### src/rtl/grid_loader_pkg.sv
// grid_pkg: shared constants and types for the paper-roll grid loader.
//   CH_*            ASCII codes recognised in the input stream
//   loader_state_t  loader FSM state
//   char_class_t    decoded class of one input byte
package grid_pkg;

    localparam logic [7:0] CH_PAPER = 8'h40;   // '@'
    localparam logic [7:0] CH_EMPTY = 8'h2E;   // '.'
    localparam logic [7:0] CH_LF    = 8'h0A;   // '\n'
    localparam logic [7:0] CH_CR    = 8'h0D;   // '\r'

    typedef enum logic [1:0] {
        IDLE,
        LOAD,
        DONE,
        ERROR
    } loader_state_t;

    typedef enum logic [2:0] {
        CC_PAPER,
        CC_EMPTY,
        CC_EOL,
        CC_SKIP,
        CC_BAD
    } char_class_t;

endpackage

### src/rtl/grid_loader_if.sv
// grid_loader_if: byte-stream valid/ready handshake into the grid loader.
//   in_data   8-bit ASCII byte (source -> loader)
//   in_valid  in_data is valid   (source -> loader)
//   in_ready  loader accepts a byte this cycle (loader -> source)
// Modports: master = byte source, slave = loader.
interface grid_loader_if;

    logic [7:0] in_data;
    logic       in_valid;
    logic       in_ready;

    modport master (
        output in_data,
        output in_valid,
        input  in_ready
    );

    modport slave (
        input  in_data,
        input  in_valid,
        output in_ready
    );

endinterface

### src/rtl/grid_char_decode.sv
// grid_char_decode: combinational classifier for one input byte.
//   in_data     ASCII byte
//   char_class  CC_PAPER / CC_EMPTY / CC_EOL / CC_SKIP / CC_BAD
// Macro GRID_LOADER_CR_EN: when defined, carriage return is classed as
// CC_SKIP (so CRLF files load); otherwise it is CC_BAD.
module grid_char_decode
    import grid_pkg::*;
(
    input  logic [7:0]  in_data,
    output char_class_t char_class
);

    // Map the byte value onto its character class.
    always_comb begin
        char_class = CC_BAD;
        case (in_data)
            CH_PAPER: char_class = CC_PAPER;
            CH_EMPTY: char_class = CC_EMPTY;
            CH_LF:    char_class = CC_EOL;
`ifdef GRID_LOADER_CR_EN
            CH_CR:    char_class = CC_SKIP;
`else
            CH_CR:    char_class = CC_BAD;
`endif
            default:  char_class = CC_BAD;
        endcase
    end

endmodule

### src/rtl/grid_loader.sv
// grid_loader: loads a DEPTH x WIDTH paper grid from an ASCII byte stream.
//   clk, rst_n   clock, asynchronous active-low reset
//   start        one-cycle pulse: clear grid and begin a new load
//   bus          grid_loader_if.slave (in_data / in_valid / in_ready)
//   mat          decoded grid, mat[row][col] = 1 for '@'
//   grid_valid   a complete, well-formed grid is held
//   err          malformed input seen since the last start (sticky)
//   rows_loaded  number of rows completed so far
// Macro GRID_LOADER_CR_EN: accept and ignore carriage returns.
module grid_loader
    import grid_pkg::*;
#(
    parameter int WIDTH = 16,
    parameter int DEPTH = 16
) (
    input  logic                         clk,
    input  logic                         rst_n,
    input  logic                         start,
    grid_loader_if.slave                 bus,
    output logic [WIDTH-1:0]             mat [DEPTH-1:0],
    output logic                         grid_valid,
    output logic                         err,
    output logic [$clog2(DEPTH+1)-1:0]   rows_loaded
);

    localparam int COL_W = $clog2(WIDTH + 1);
    localparam int ROW_W = $clog2(DEPTH + 1);

    loader_state_t    state_q, state_d;
    logic [COL_W-1:0] col_q, col_d;
    logic [ROW_W-1:0] row_q, row_d;
    logic [WIDTH-1:0] mat_q [DEPTH-1:0];
    logic [WIDTH-1:0] mat_d [DEPTH-1:0];
    logic             grid_valid_q, grid_valid_d;
    logic             err_q, err_d;

    char_class_t      char_class_s;
    logic             in_ready_s;
    logic             accept_s;
    logic             bit_val_s;

    grid_char_decode u_decode (
        .in_data    (bus.in_data),
        .char_class (char_class_s)
    );

    // A start pulse wins over a byte in the same cycle.
    assign in_ready_s = (state_q == LOAD) && !start;
    assign accept_s   = bus.in_valid && in_ready_s;
    assign bit_val_s  = (char_class_s == CC_PAPER);

    // Next-state, counter and matrix update for one accepted byte or start.
    always_comb begin
        state_d      = state_q;
        col_d        = col_q;
        row_d        = row_q;
        mat_d        = mat_q;
        grid_valid_d = grid_valid_q;
        err_d        = err_q;

        if (start) begin
            state_d      = LOAD;
            col_d        = {COL_W{1'b0}};
            row_d        = {ROW_W{1'b0}};
            grid_valid_d = 1'b0;
            err_d        = 1'b0;
            for (int r = 0; r < DEPTH; r++) begin
                mat_d[r] = {WIDTH{1'b0}};
            end
        end else if (accept_s) begin
            case (char_class_s)
                CC_PAPER, CC_EMPTY: begin
                    if (col_q < COL_W'(WIDTH)) begin
                        // Write only the cell addressed by (row_q, col_q).
                        for (int r = 0; r < DEPTH; r++) begin
                            for (int c = 0; c < WIDTH; c++) begin
                                if ((row_q == ROW_W'(r)) && (col_q == COL_W'(c))) begin
                                    mat_d[r][c] = bit_val_s;
                                end else begin
                                    mat_d[r][c] = mat_q[r][c];
                                end
                            end
                        end
                        col_d = col_q + COL_W'(1);
                    end else begin
                        state_d = ERROR;
                        err_d   = 1'b1;
                    end
                end
                CC_EOL: begin
                    if (col_q == COL_W'(WIDTH)) begin
                        col_d = {COL_W{1'b0}};
                        row_d = row_q + ROW_W'(1);
                        if (row_q == ROW_W'(DEPTH - 1)) begin
                            state_d      = DONE;
                            grid_valid_d = 1'b1;
                        end else begin
                            state_d = LOAD;
                        end
                    end else begin
                        // Short or empty line.
                        state_d = ERROR;
                        err_d   = 1'b1;
                    end
                end
                CC_SKIP: begin
                    state_d = LOAD;
                end
                default: begin
                    state_d = ERROR;
                    err_d   = 1'b1;
                end
            endcase
        end else begin
            state_d = state_q;
        end
    end

    // State, counter, flag and matrix registers.
    always_ff @(posedge clk or negedge rst_n) begin
        if (!rst_n) begin
            state_q      <= IDLE;
            col_q        <= {COL_W{1'b0}};
            row_q        <= {ROW_W{1'b0}};
            grid_valid_q <= 1'b0;
            err_q        <= 1'b0;
            for (int r = 0; r < DEPTH; r++) begin
                mat_q[r] <= {WIDTH{1'b0}};
            end
        end else begin
            state_q      <= state_d;
            col_q        <= col_d;
            row_q        <= row_d;
            grid_valid_q <= grid_valid_d;
            err_q        <= err_d;
            mat_q        <= mat_d;
        end
    end

    assign bus.in_ready = in_ready_s;
    assign mat          = mat_q;
    assign grid_valid   = grid_valid_q;
    assign err          = err_q;
    assign rows_loaded  = row_q;

endmodule

### src/flat_wrapper.sv
// flat-port wrapper written by rule: the top's interface ports become plain ports
module grid_loader_flat import grid_pkg::*;
#(
    parameter int WIDTH = 16,
    parameter int DEPTH = 16
)
  (clk, rst_n, start, mat, grid_valid, err, rows_loaded, bus_in_data, bus_in_valid, bus_in_ready);
  grid_loader_if bus_i ();
  input  logic clk;
  input  logic rst_n;
  input  logic start;
  output logic [WIDTH-1:0] mat[DEPTH-1:0];
  output logic grid_valid;
  output logic err;
  output logic [$clog2(DEPTH+1)-1:0] rows_loaded;
  input wire logic [$bits(bus_i.in_data)-1:0] bus_in_data;
  input wire logic [$bits(bus_i.in_valid)-1:0] bus_in_valid;
  output wire logic [$bits(bus_i.in_ready)-1:0] bus_in_ready;
  assign bus_i.in_data = bus_in_data;
  assign bus_i.in_valid = bus_in_valid;
  assign bus_in_ready = bus_i.in_ready;
  grid_loader #(.WIDTH(WIDTH), .DEPTH(DEPTH)) u_core (.clk(clk), .rst_n(rst_n), .start(start), .bus(bus_i), .mat(mat), .grid_valid(grid_valid), .err(err), .rows_loaded(rows_loaded));
endmodule
### config.mk
export PLATFORM = ihp-sg13g2
export DESIGN_NAME = grid_loader_flat
export DESIGN_NICKNAME = d
export VERILOG_FILES = /design/src/rtl/grid_loader_pkg.sv /design/src/rtl/grid_loader_if.sv /design/src/rtl/grid_char_decode.sv /design/src/rtl/grid_loader.sv /design/src/flat_wrapper.sv
export SDC_FILE = /design/constraint.sdc
export NUM_CORES = 1
export LEC_CHECK = 0
export ABC_CLOCK_PERIOD_IN_PS = 2400
export BUFFER_PORTS_ARGS = -buffer_cell sg13g2_buf_2
export CAP_MARGIN = 30
export CORE_MARGIN = 20
export CORE_UTILIZATION = 50
export DETAILED_ROUTE_END_ITERATION = 7
export PLACE_DENSITY = 0.75
export SLEW_MARGIN = 20
export SYNTH_ARGS = -nofsm -noshare
export SYNTH_HDL_FRONTEND = slang
export SYNTH_SLANG_ARGS = --single-unit
### constraint.sdc
create_clock -name clk -period 2.4 [get_ports clk]
set_input_delay 0.36 -clock clk [delete_from_list [all_inputs] [get_ports clk]]
set_output_delay 0.36 -clock clk [all_outputs]
set_load 0.02 [all_outputs]
# ---- Word level (Yosys, flattened, before mapping)
# Index checks and enable logic that the tools add are counted.
dict set report totals {
  ramBits 0
  ff_bits 270
  latch_bits 0
  input_bits 12
  wordCells 1380
  mem_bits_ro 0
  out_inout_bits 264
  n_memories 0
}
dict set report op_classes {
  bitwise 0
  n_eq_ne 43
  n_div 0
  shifts 0
  n_addsub 2
  n_reduce_logical 787
  mux 286
  n_mul 0
  magnitude_cmp 1
}
# operator count
set op_table {}
lappend op_table {{4-bit AND reduction} 259}
lappend op_table {{256-bit 2-to-1 mux} 4}
lappend op_table {{2-bit nonzero test} 262}
lappend op_table {{1-bit 2-to-1 mux} 265}
lappend op_table {{1-bit logical AND} 258}
lappend op_table {{5-bit by 4-bit equality test with 1-bit output, second input constant} 16}
lappend op_table {{5-bit by 3-bit equality test with 1-bit output, second input constant} 8}
lappend op_table {{5-bit 2-to-1 mux} 8}
lappend op_table {{5-bit by 2-bit equality test with 1-bit output, second input constant} 4}
lappend op_table {{5-bit by 1-bit adder with 5-bit output, second input constant} 2}
lappend op_table {{5-bit by 1-bit equality test with 1-bit output, second input constant} 2}
lappend op_table {{5-bit logical NOT} 2}
lappend op_table {{2-bit 2-to-1 mux} 5}
lappend op_table {{5-bit case mux with 2 select lines} 1}
lappend op_table {{3-bit case mux with 3 select lines} 1}
lappend op_table {{8-bit by 4-bit equality test with 1-bit output, second input constant} 1}
lappend op_table {{8-bit by 6-bit equality test with 1-bit output, second input constant} 1}
lappend op_table {{8-bit by 7-bit equality test with 1-bit output, second input constant} 1}
lappend op_table {{3-bit by 2-bit equality test with 1-bit output, second input constant} 2}
lappend op_table {{3-bit by 2-bit inequality test with 1-bit output, second input constant} 2}
lappend op_table {{3-bit inequality test, second input constant} 2}
lappend op_table {{2-bit case mux with 3 select lines} 1}
lappend op_table {{5-bit equality test, second input constant} 1}
lappend op_table {{5-bit less-than comparator, second input constant} 1}
lappend op_table {{10 further kinds} 10}

# ---- Logic depth before layout (Yosys ltp)
# Gate-level depths: netlist of run 1.
dict set report depth {
  word_depth 8
  ltp_mapped 10
  mapped_depth_nobuf 5
}

# ---- Cells and area by module
# From an unflattened synthesis of run 1, not the netlist that was laid out.
dict set report unflattened {
  hier_cells 1301
  area_unflattened_um2 24938.9
}
# mod cells_each instances area_each_um2 seq_area_each_um2
set by_module_without_submodules {}
lappend by_module_without_submodules {grid_loader 1290 1 24833.7 13227.0}
lappend by_module_without_submodules {grid_char_decode 11 1 105.2 0.0}

# ---- Worst setup path after synthesis of run 1
# OpenSTA, ideal clock, no wires.
dict set report synth_path {
  path_type {input-to-reg}
  from {input port bus_in_data[4]}
  to {register u_core.mat_q, in the netlist u_core.mat[62]}
  t_required_ns 2.282
  path_slack_ns 0.905
  path_buffers 5
  setup_ns 0.118
  arrival_ns 1.377
  path_stages 10
  cell_sequence {or3_1 -> buf_4 -> or4_1 -> buf_4 -> a21oi_2 -> buf_8 -> buf_8 -> buf_8 -> nand3_1 -> mux2_1}
}
dict set report synth_between {
  elab_chain_cells 8
  word_cells_on_any_way 14
  classes_between {4 x eq/ne; 6 x mux; 4 x reduce/logical}
}
# element line
set synth_rtl {}
lappend synth_rtl {{from (decl)} flat_wrapper.sv:16} ;# input wire logic [$bits(bus_i.in_data)-1:0] bus_in_data;
lappend synth_rtl {{8-bit by 4-bit equality test with 1-bit output (tied with other cells)} grid_char_decode.sv:16} ;# case (in_data)
lappend synth_rtl {{3-bit case mux with 3 select lines (*)} grid_char_decode.sv:16}
lappend synth_rtl {{3-bit logical NOT} {grid_loader.sv:50, grid_loader.sv:71}}
lappend synth_rtl {{1-bit 2-to-1 mux} grid_loader.sv:77} ;# if ((row_q == ROW_W'(r)) && (col_q == COL_W'(c))) begin
lappend synth_rtl {{256-bit 2-to-1 mux} grid_loader.sv:73} ;# if (col_q < COL_W'(WIDTH)) begin
lappend synth_rtl {{256-bit 2-to-1 mux} grid_loader.sv:71} ;# case (char_class_s)
lappend synth_rtl {{256-bit 2-to-1 mux} grid_loader.sv:70} ;# end else if (accept_s) begin
lappend synth_rtl {{256-bit 2-to-1 mux} grid_loader.sv:61} ;# if (start) begin
lappend synth_rtl {{to (signal, indexed assignment)} grid_loader.sv:128} ;# mat_q[r] <= {WIDTH{1'b0}};
lappend synth_rtl {{to (signal assigned)} grid_loader.sv:136} ;# mat_q <= mat_d;
lappend synth_rtl {{to (decl)} grid_loader.sv:32} ;# logic [WIDTH-1:0] mat_q [DEPTH-1:0];
# Mark *: on every way between the ends. The rest lies on a longest branch, timed or not. The select of a mux whose other input is x is not followed.
# A chain may end at the register's enable or synchronous reset.

# ---- Final worst setup path of run 1
dict set report layout_path {
  from {register u_core.col_q[0]}
  to {register u_core.mat_q, in the netlist u_core.mat[244]}
}
dict set report layout_between {
  elab_chain_cells 4
  word_cells_on_any_way 6
  classes_between {1 x order compare; 1 x eq/ne; 4 x reduce/logical}
}
# element line
set layout_rtl {}
lappend layout_rtl {{from (decl)} grid_loader.sv:30} ;# logic [COL_W-1:0] col_q, col_d;
lappend layout_rtl {{from (signal assigned)} grid_loader.sv:123} ;# col_q <= {COL_W{1'b0}};
lappend layout_rtl {{from (signal assigned)} grid_loader.sv:132} ;# col_q <= col_d;
lappend layout_rtl {{branches (longest 3 deep; another with 5-bit less-than comparator)} --}
lappend layout_rtl {{4-bit AND reduction (no source line) (*)} --}
# Every way passes the cells marked *.

==> results of run 1 <==
where the power goes:
part	internal (W)	switching [W]	total [W]
clock	0.00269	0.00137	0.00406
combinational	0.0000396	0.000136	0.000175
sequential	0.00609	0.00000164	0.00609
total	0.00882	0.00151	0.0103
per-layer routing:
metal   vias to the layer above  global-route usage [%]  routed length (um)
Metal3                      319                    18.0               28400
Metal4                        4                   0.138                2250
Metal5                        -                       0                   4
Metal1                     5637                       -                   -
Metal2                     5325                    28.4               32700
cells by family (layout without fill, tap and decap cells):
| kind of cell | Yosys count | in the layout | share of synthesized area [%] |
|---|---|---|---|
| AND/OR/NAND/NOR | 621 | 621 | 22.8 |
| flip-flops | 270 | 270 | 51.2 |
| multiplexers | 258 | 258 | 18.1 |
| buffers and inverters | 152 | 594 | 6.91 |
| AO/OA/AOI/OAI | 17 | 17 | 0.738 |
| XOR/XNOR | 3 | 3 | 0.169 |
stage by stage:
step / util [%] / hold slack [ns] / cell area [um^2]
2_1_floorplan: - / 0.280 / 25800
3_3_place_gp: 56.4 / 0.282 / 28500
3_5_place_dp: 56.4 / 0.291 / 28500
4_1_cts: 60.4 / 0.297 / 30600
5_1_grt: 60.4 / 0.322 / 30600
6_report: 60.4 / 0.291 / 30600
cells in the final DEF (no fill, tap or decap), types with 5 or more instances in the layout:
cell type	Yosys	routed
buf_1	68	249
nor3_1	5	5
nor4_1	5	5
nor2b_1	261	261
buf_2	34	283
or4_1	7	7
nor4_2	6	6
a21oi_1	6	6
inv_1	6	6
nor3_2	15	15
nor2_1	16	16
buf_8	29	12
dfrbpq_1	270	270
nand2_1	7	7
buf_16	2	40
mux2_1	258	258
nand2b_1	7	7
nand2_2	5	5
nor2_2	9	9
nand3_1	260	260
or3_1	5	5
worst max path at each step:
stage	from	endpoint	slack, ns	cells after the start
final	u_core.col_q[0]	u_core.mat[244]	0.61	6
after floorplan	bus_in_data[4]	u_core.mat[62]	0.90	10
after detailed placement	bus_in_data[4]	u_core.mat[215]	0.48	9
after global placement	bus_in_data[4]	u_core.mat[213]	0.53	9
after global routing	u_core.col_q[0]	u_core.mat[196]	0.44	6
after CTS	u_core.col_q[0]	u_core.mat[196]	0.56	6
flip-flops by register name, indices dropped and copies added, names as in the netlist:
register and cells:
u_core.mat 256, u_core.col_q 5, u_core.rows_loaded 5, u_core.state_q 2, u_core.err 1, u_core.grid_valid 1
worst max-delay path, delay by kind of cell, from the launching register on:
kind | cells | cell delay (ns)
buffers and inverters | 2 | 0.46
multiplexers | 1 | 0.16
flip-flops | 1 | 0.21
AND/OR/NAND/NOR | 3 | 0.83
cell type report:
| class | instances | area, um^2 |
|---|---|---|
| Sequential cell | 270 | 13200 |
| Inverter | 8 | 47.2 |
| Multi-Input combinational cell | 899 | 10800 |
| Clock inverter | 1 | 7.26 |
| Fill cell | 2518 | 20100 |
| Timing Repair Buffer | 536 | 4460 |
| Clock buffer | 49 | 2030 |
==> results_dict.tcl, run 1 <==
set metrics [dict create \
    maxSlewHeadroom_pct 73.3 \
    p_per_area_nw_per_um2 338 \
    pre_cts_slack_ns 0.483 \
    hold_buffers 0 \
    post_cts_resized 0 \
    fin_cells 1763 \
    setup_viol 0 \
    setup_slack_ns 0.611 \
    drv_fanout 0 \
    slew_viol_final 0 \
    vias_per_cell 6.40 \
    post_synth_num_cell_types 35 \
    ys.flop_type "dfrbpq_1" \
    cts_setup_buffers 0 \
    grt_max_degree 9 \
    clockRootBuffer "buf_8" \
    dp_hpwl_um 49000 \
    min_from "u_core.err" \
    drc_errors 0 \
    cts_buffer_depth 3 \
    ir_worst_vdd_mv 4.34 \
    synth_common_cells "dfrbpq_1 (270), nor2b_1 (261), nand3_1 (260), mux2_1 (258), buf_1 (68)" \
    synth.most_common_cell "dfrbpq_1" \
    routed_wl_um 63400 \
    synth-seq-cells 270 \
    gr-total-overflow 0 \
    crit_path_start_kind "flip-flop" \
    tap_cells 0 \
    syn_avg_cell_area_um2 19.5 \
    worstMarginPinSlew_ns 0.670 \
    cpMaxStageDelayCell "nor2_1" \
    cap_violations 0 \
    final_layout_size_suffix_gt1_share_pct 21.3 \
    initial_core_util_pct 51.0 \
    fin_skew_ns 0.0120 \
    coreArea_um2 50600 \
    finalPower_w 0.0103 \
    cp-end-kind "flip-flop" \
    hold_violations 0 \
    cts_sinks 270 \
    io_pins 276 \
    ant_nets 0 \
    fin_nets 1770 \
    post_drt_wl_per_cell_um 36.0 \
    die_w_um 267 \
    grt_pass1_wl_um 93400 \
    setup_tns_ns 0 \
    drtIter0Drc 733 \
    r2r-start "u_core.col_q[0]" \
    clk_pin_slew_ns 0.03 \
    insertion_delay_ns 0.31 \
    cts_tree "built" \
    status "complete, no violations" \
    min_period_over_period_pct 74.5 \
    rows 59 \
    dieArea_um2 71400 \
    io_buffers 275 \
    path_cells "buf_1 -> or3_1 -> nor2_1 -> buf_2 -> nand3_1 -> mux2_1" \
    cp.required_ns 2.59 \
    antenna_found_initial 0 \
    rsz0062_at_grt "false" \
    post-route-min-period_ns 1.79 \
    syn_inst 1321 \
    cts_made_buffers 43 \
    rr_worst_depth 6 \
    max_stage_delay_ns 0.46 \
    yosys_warnings 1 \
    power.leakage_nw 1460 \
    synth_area_leaders "dfrbpq_1 (51%), mux2_1 (18%), nor2b_1 (9.2%), nand3_1 (9.1%), buf_8 (2.6%)" \
    yosysSeqAreaShare_pct 51.2 \
    syn_area_um2 25800 \
    yosysTopAreaCell "dfrbpq_1" \
    finalWeightedCongestion 0.590 \
    hold_path_class "reg -> reg" \
    grt_pass1_vias 11700 \
    syn_nets 1333 \
    drtPass1Iterations 5 \
    syn2layout_area_growth_pct 18.4 \
    n_antenna_cell 0 \
    die_h_um 267 \
    arrival_ns 1.98 \
    min_to "u_core.err" \
    dp_cells 1713 \
    htreeDepth 3 \
    synth.top_cell.area_share_pct 51.2 \
    grt_usage_pct 11.4 \
    r2r_end "u_core.mat[244]" \
    r2r_setup_slack_ns 0.61 \
    max_freq_mhz 559 \
    path_class "reg -> reg" \
    path_max_fanout 7 \
    hold_depth 2 \
    vias 11300 \
]
No activity file was read; power rests on OpenSTA's default activity.
==> run 2: changes to the inputs <==
ABC_CLOCK_PERIOD_IN_PS = 1600   (was 2400)
PLACE_DENSITY = 0.78   (was 0.75)
clock period = 1.6 ns   (was 2.4 ns; I/O delays follow)
==> run 2 against run 1 <==
Effect of this change:
- core utilization rose by 1.7 points
- clock-buffer cell count unchanged
- via count is 3.5% higher
- sequential share of layout area shrank 1.2 points
- wire length increased by 3.0%
- final cell count increased by 3.2%
- combinational power up 64%
- worst hold slack worse by 0.055 ns
- sequential power is 50% higher
- critical endpoint is now u_core.mat[73]
- setup slack got worse by 0.52 ns
- flip-flop and latch count stayed put
==> results_dict.tcl, run 2 (same netlist as run 1, synthesis figures left out) <==
set metrics [dict create \
    status "complete, no violations" \
    hold_violations 0 \
    n_antenna_cell 0 \
    hold_buffers 0 \
    initial_core_util_pct 51.0 \
    final_cell_mix "buf_2 (324), dfrbpq_1 (270), nor2b_1 (261)" \
    dieArea_um2 71400 \
    io_pins 276 \
    gr-total-overflow 0 \
    fin_nets 1827 \
    cp.required_ns 1.78 \
    drtPass1Iterations 5 \
    pwr-share-seq_pct 58.9 \
    clk_pin_slew_ns 0.03 \
    largest_register_ffs 256 \
    cts_made_buffers 43 \
    cts_tree "built" \
    p_switching_w 0.00227 \
    path_class "reg -> reg" \
    crit_path_start_kind "flip-flop" \
    wl_metal3_um 29200 \
    grt_usage_pct 11.7 \
    power.leakage_nw 1430 \
    setup_viol 0 \
    final_layout_size_suffix_gt1_share_pct 24.5 \
    syn2layout_area_growth_pct 21.8 \
    die_w_um 267 \
    die_h_um 267 \
    ir_worst_vdd_mv 8.05 \
    fin_skew_ns 0.00632 \
    fin_cells 1820 \
    hold_path_class "in -> reg" \
    io_buffers 275 \
    drv_fanout 0 \
    vias 11700 \
    min_period_over_period_pct 94.0 \
    drc_errors 0 \
    htreeDepth 3 \
    antenna_found_initial 0 \
    power_frac_comb_pct 1.8 \
    p_per_area_nw_per_um2 493 \
    p_int_w 0.0132 \
    rows 59 \
    finalWeightedCongestion 0.605 \
    wirelength_metal2_um 34000 \
    routed_wl_um 65300 \
    post_drt_wl_per_cell_um 35.9 \
    ant_nets 0 \
    cp-end-kind "flip-flop" \
    dp_hpwl_um 50400 \
    final_common_cell "buf_2" \
    arrival_ns 1.69 \
    tap_cells 0 \
    vias_per_cell 6.42 \
    post_cts_resized 0 \
    clockRootBuffer "buf_8" \
    path_max_fanout 7 \
    worstMarginPinSlew_ns 0.397 \
    cts_setup_buffers 0 \
    max_freq_mhz 665 \
    dp_cells 1763 \
    wl_metal4_um 2040 \
    rsz0062_at_grt "false" \
    cts_sinks 270 \
    cts_buffer_depth 3 \
    grt_pass1_wl_um 96100 \
    finalPower_w 0.0155 \
    netSwitchingFraction_pct 14.6 \
    grt_pass1_vias 11900 \
    insertion_delay_ns 0.30 \
    maxSlewHeadroom_pct 84.2 \
    whs_ns 0.236 \
    clkPwrFrac_pct 39.2 \
    drtIter0Drc 733 \
    cap_violations 0 \
    slew_viol_final 0 \
    coreArea_um2 50600 \
    post-route-min-period_ns 1.50 \
    grt_max_degree 9 \
]
## run 2: cell count changes in the layout (fill, tap and decap cells not counted)
cell   before  now
buf_4       1   11
buf_8      12   31
buf_1     249  236
buf_2     283  324
## run 2: through the flow
stage | util (%) | setup TNS [ns] | instance area (um^2) | setup slack [ns]
global placement | 57.9 | 0 | 29300 | 0.0810
finish | 62.1 | 0 | 31400 | 0.0954
CTS | 62.0 | 0 | 31400 | 0.0264
global route | 62.1 | 0 | 31400 | 0.00219
detailed placement | 57.9 | -2.12 | 29300 | -0.164
floorplan | - | 0 | 25800 | 0.225
## run 2: layout make-up
type	instances	area, um^2
clock buffers	49	2030
inverters	8	47.2
fillers	2447	19200
multi-input cells	899	10800
clock inverters	1	7.26
flip-flops and latches	270	13200
repair buffers	593	5330
## run 2: metal layers
layer   GRT usage [%]  vias to the layer above  share of wire, %
Metal5              0                        -                 0
Metal4         0.0601                        0               3.1
Metal3           18.7                      344                45
Metal2           29.2                     5600                52
Metal1              -                     5736                 -
## run 2: worst max-delay path: stages, from the launching register on
cell	delay, ns
dfrbpq_1	0.26
buf_1	0.16
nand2b_1	0.22
nor2_2	0.23
buf_1	0.21
nand3_1	0.14
mux2_1	0.17
## run 2: path summary, 6_finish.rpt
kind | startpoint | end | slack, ns | depth (start not counted)
min in group asynchronous | rst_n | u_core.mat[219] | 0.39 | 2
worst min register to register | u_core.grid_valid | u_core.grid_valid | 0.29 | 2
worst min-delay path | bus_in_valid | u_core.err | 0.24 | 4
worst max-delay path | u_core.rows_loaded[3] | u_core.mat[73] | 0.1 | 6
max in group asynchronous | rst_n | u_core.mat[103] | 0.77 | 4
worst max register to register | u_core.rows_loaded[3] | u_core.mat[73] | 0.1 | 6
## run 2: power by group through the flow
stage          combinational, W  clock [W]  sequential [W]
2_1_floorplan         0.0000950          0         0.00922
3_3_place_gp           0.000273          0         0.00922
3_5_place_dp           0.000281          0         0.00922
4_1_cts                0.000284    0.00609         0.00914
5_1_grt                0.000311    0.00634         0.00914
6_report               0.000287    0.00609         0.00914
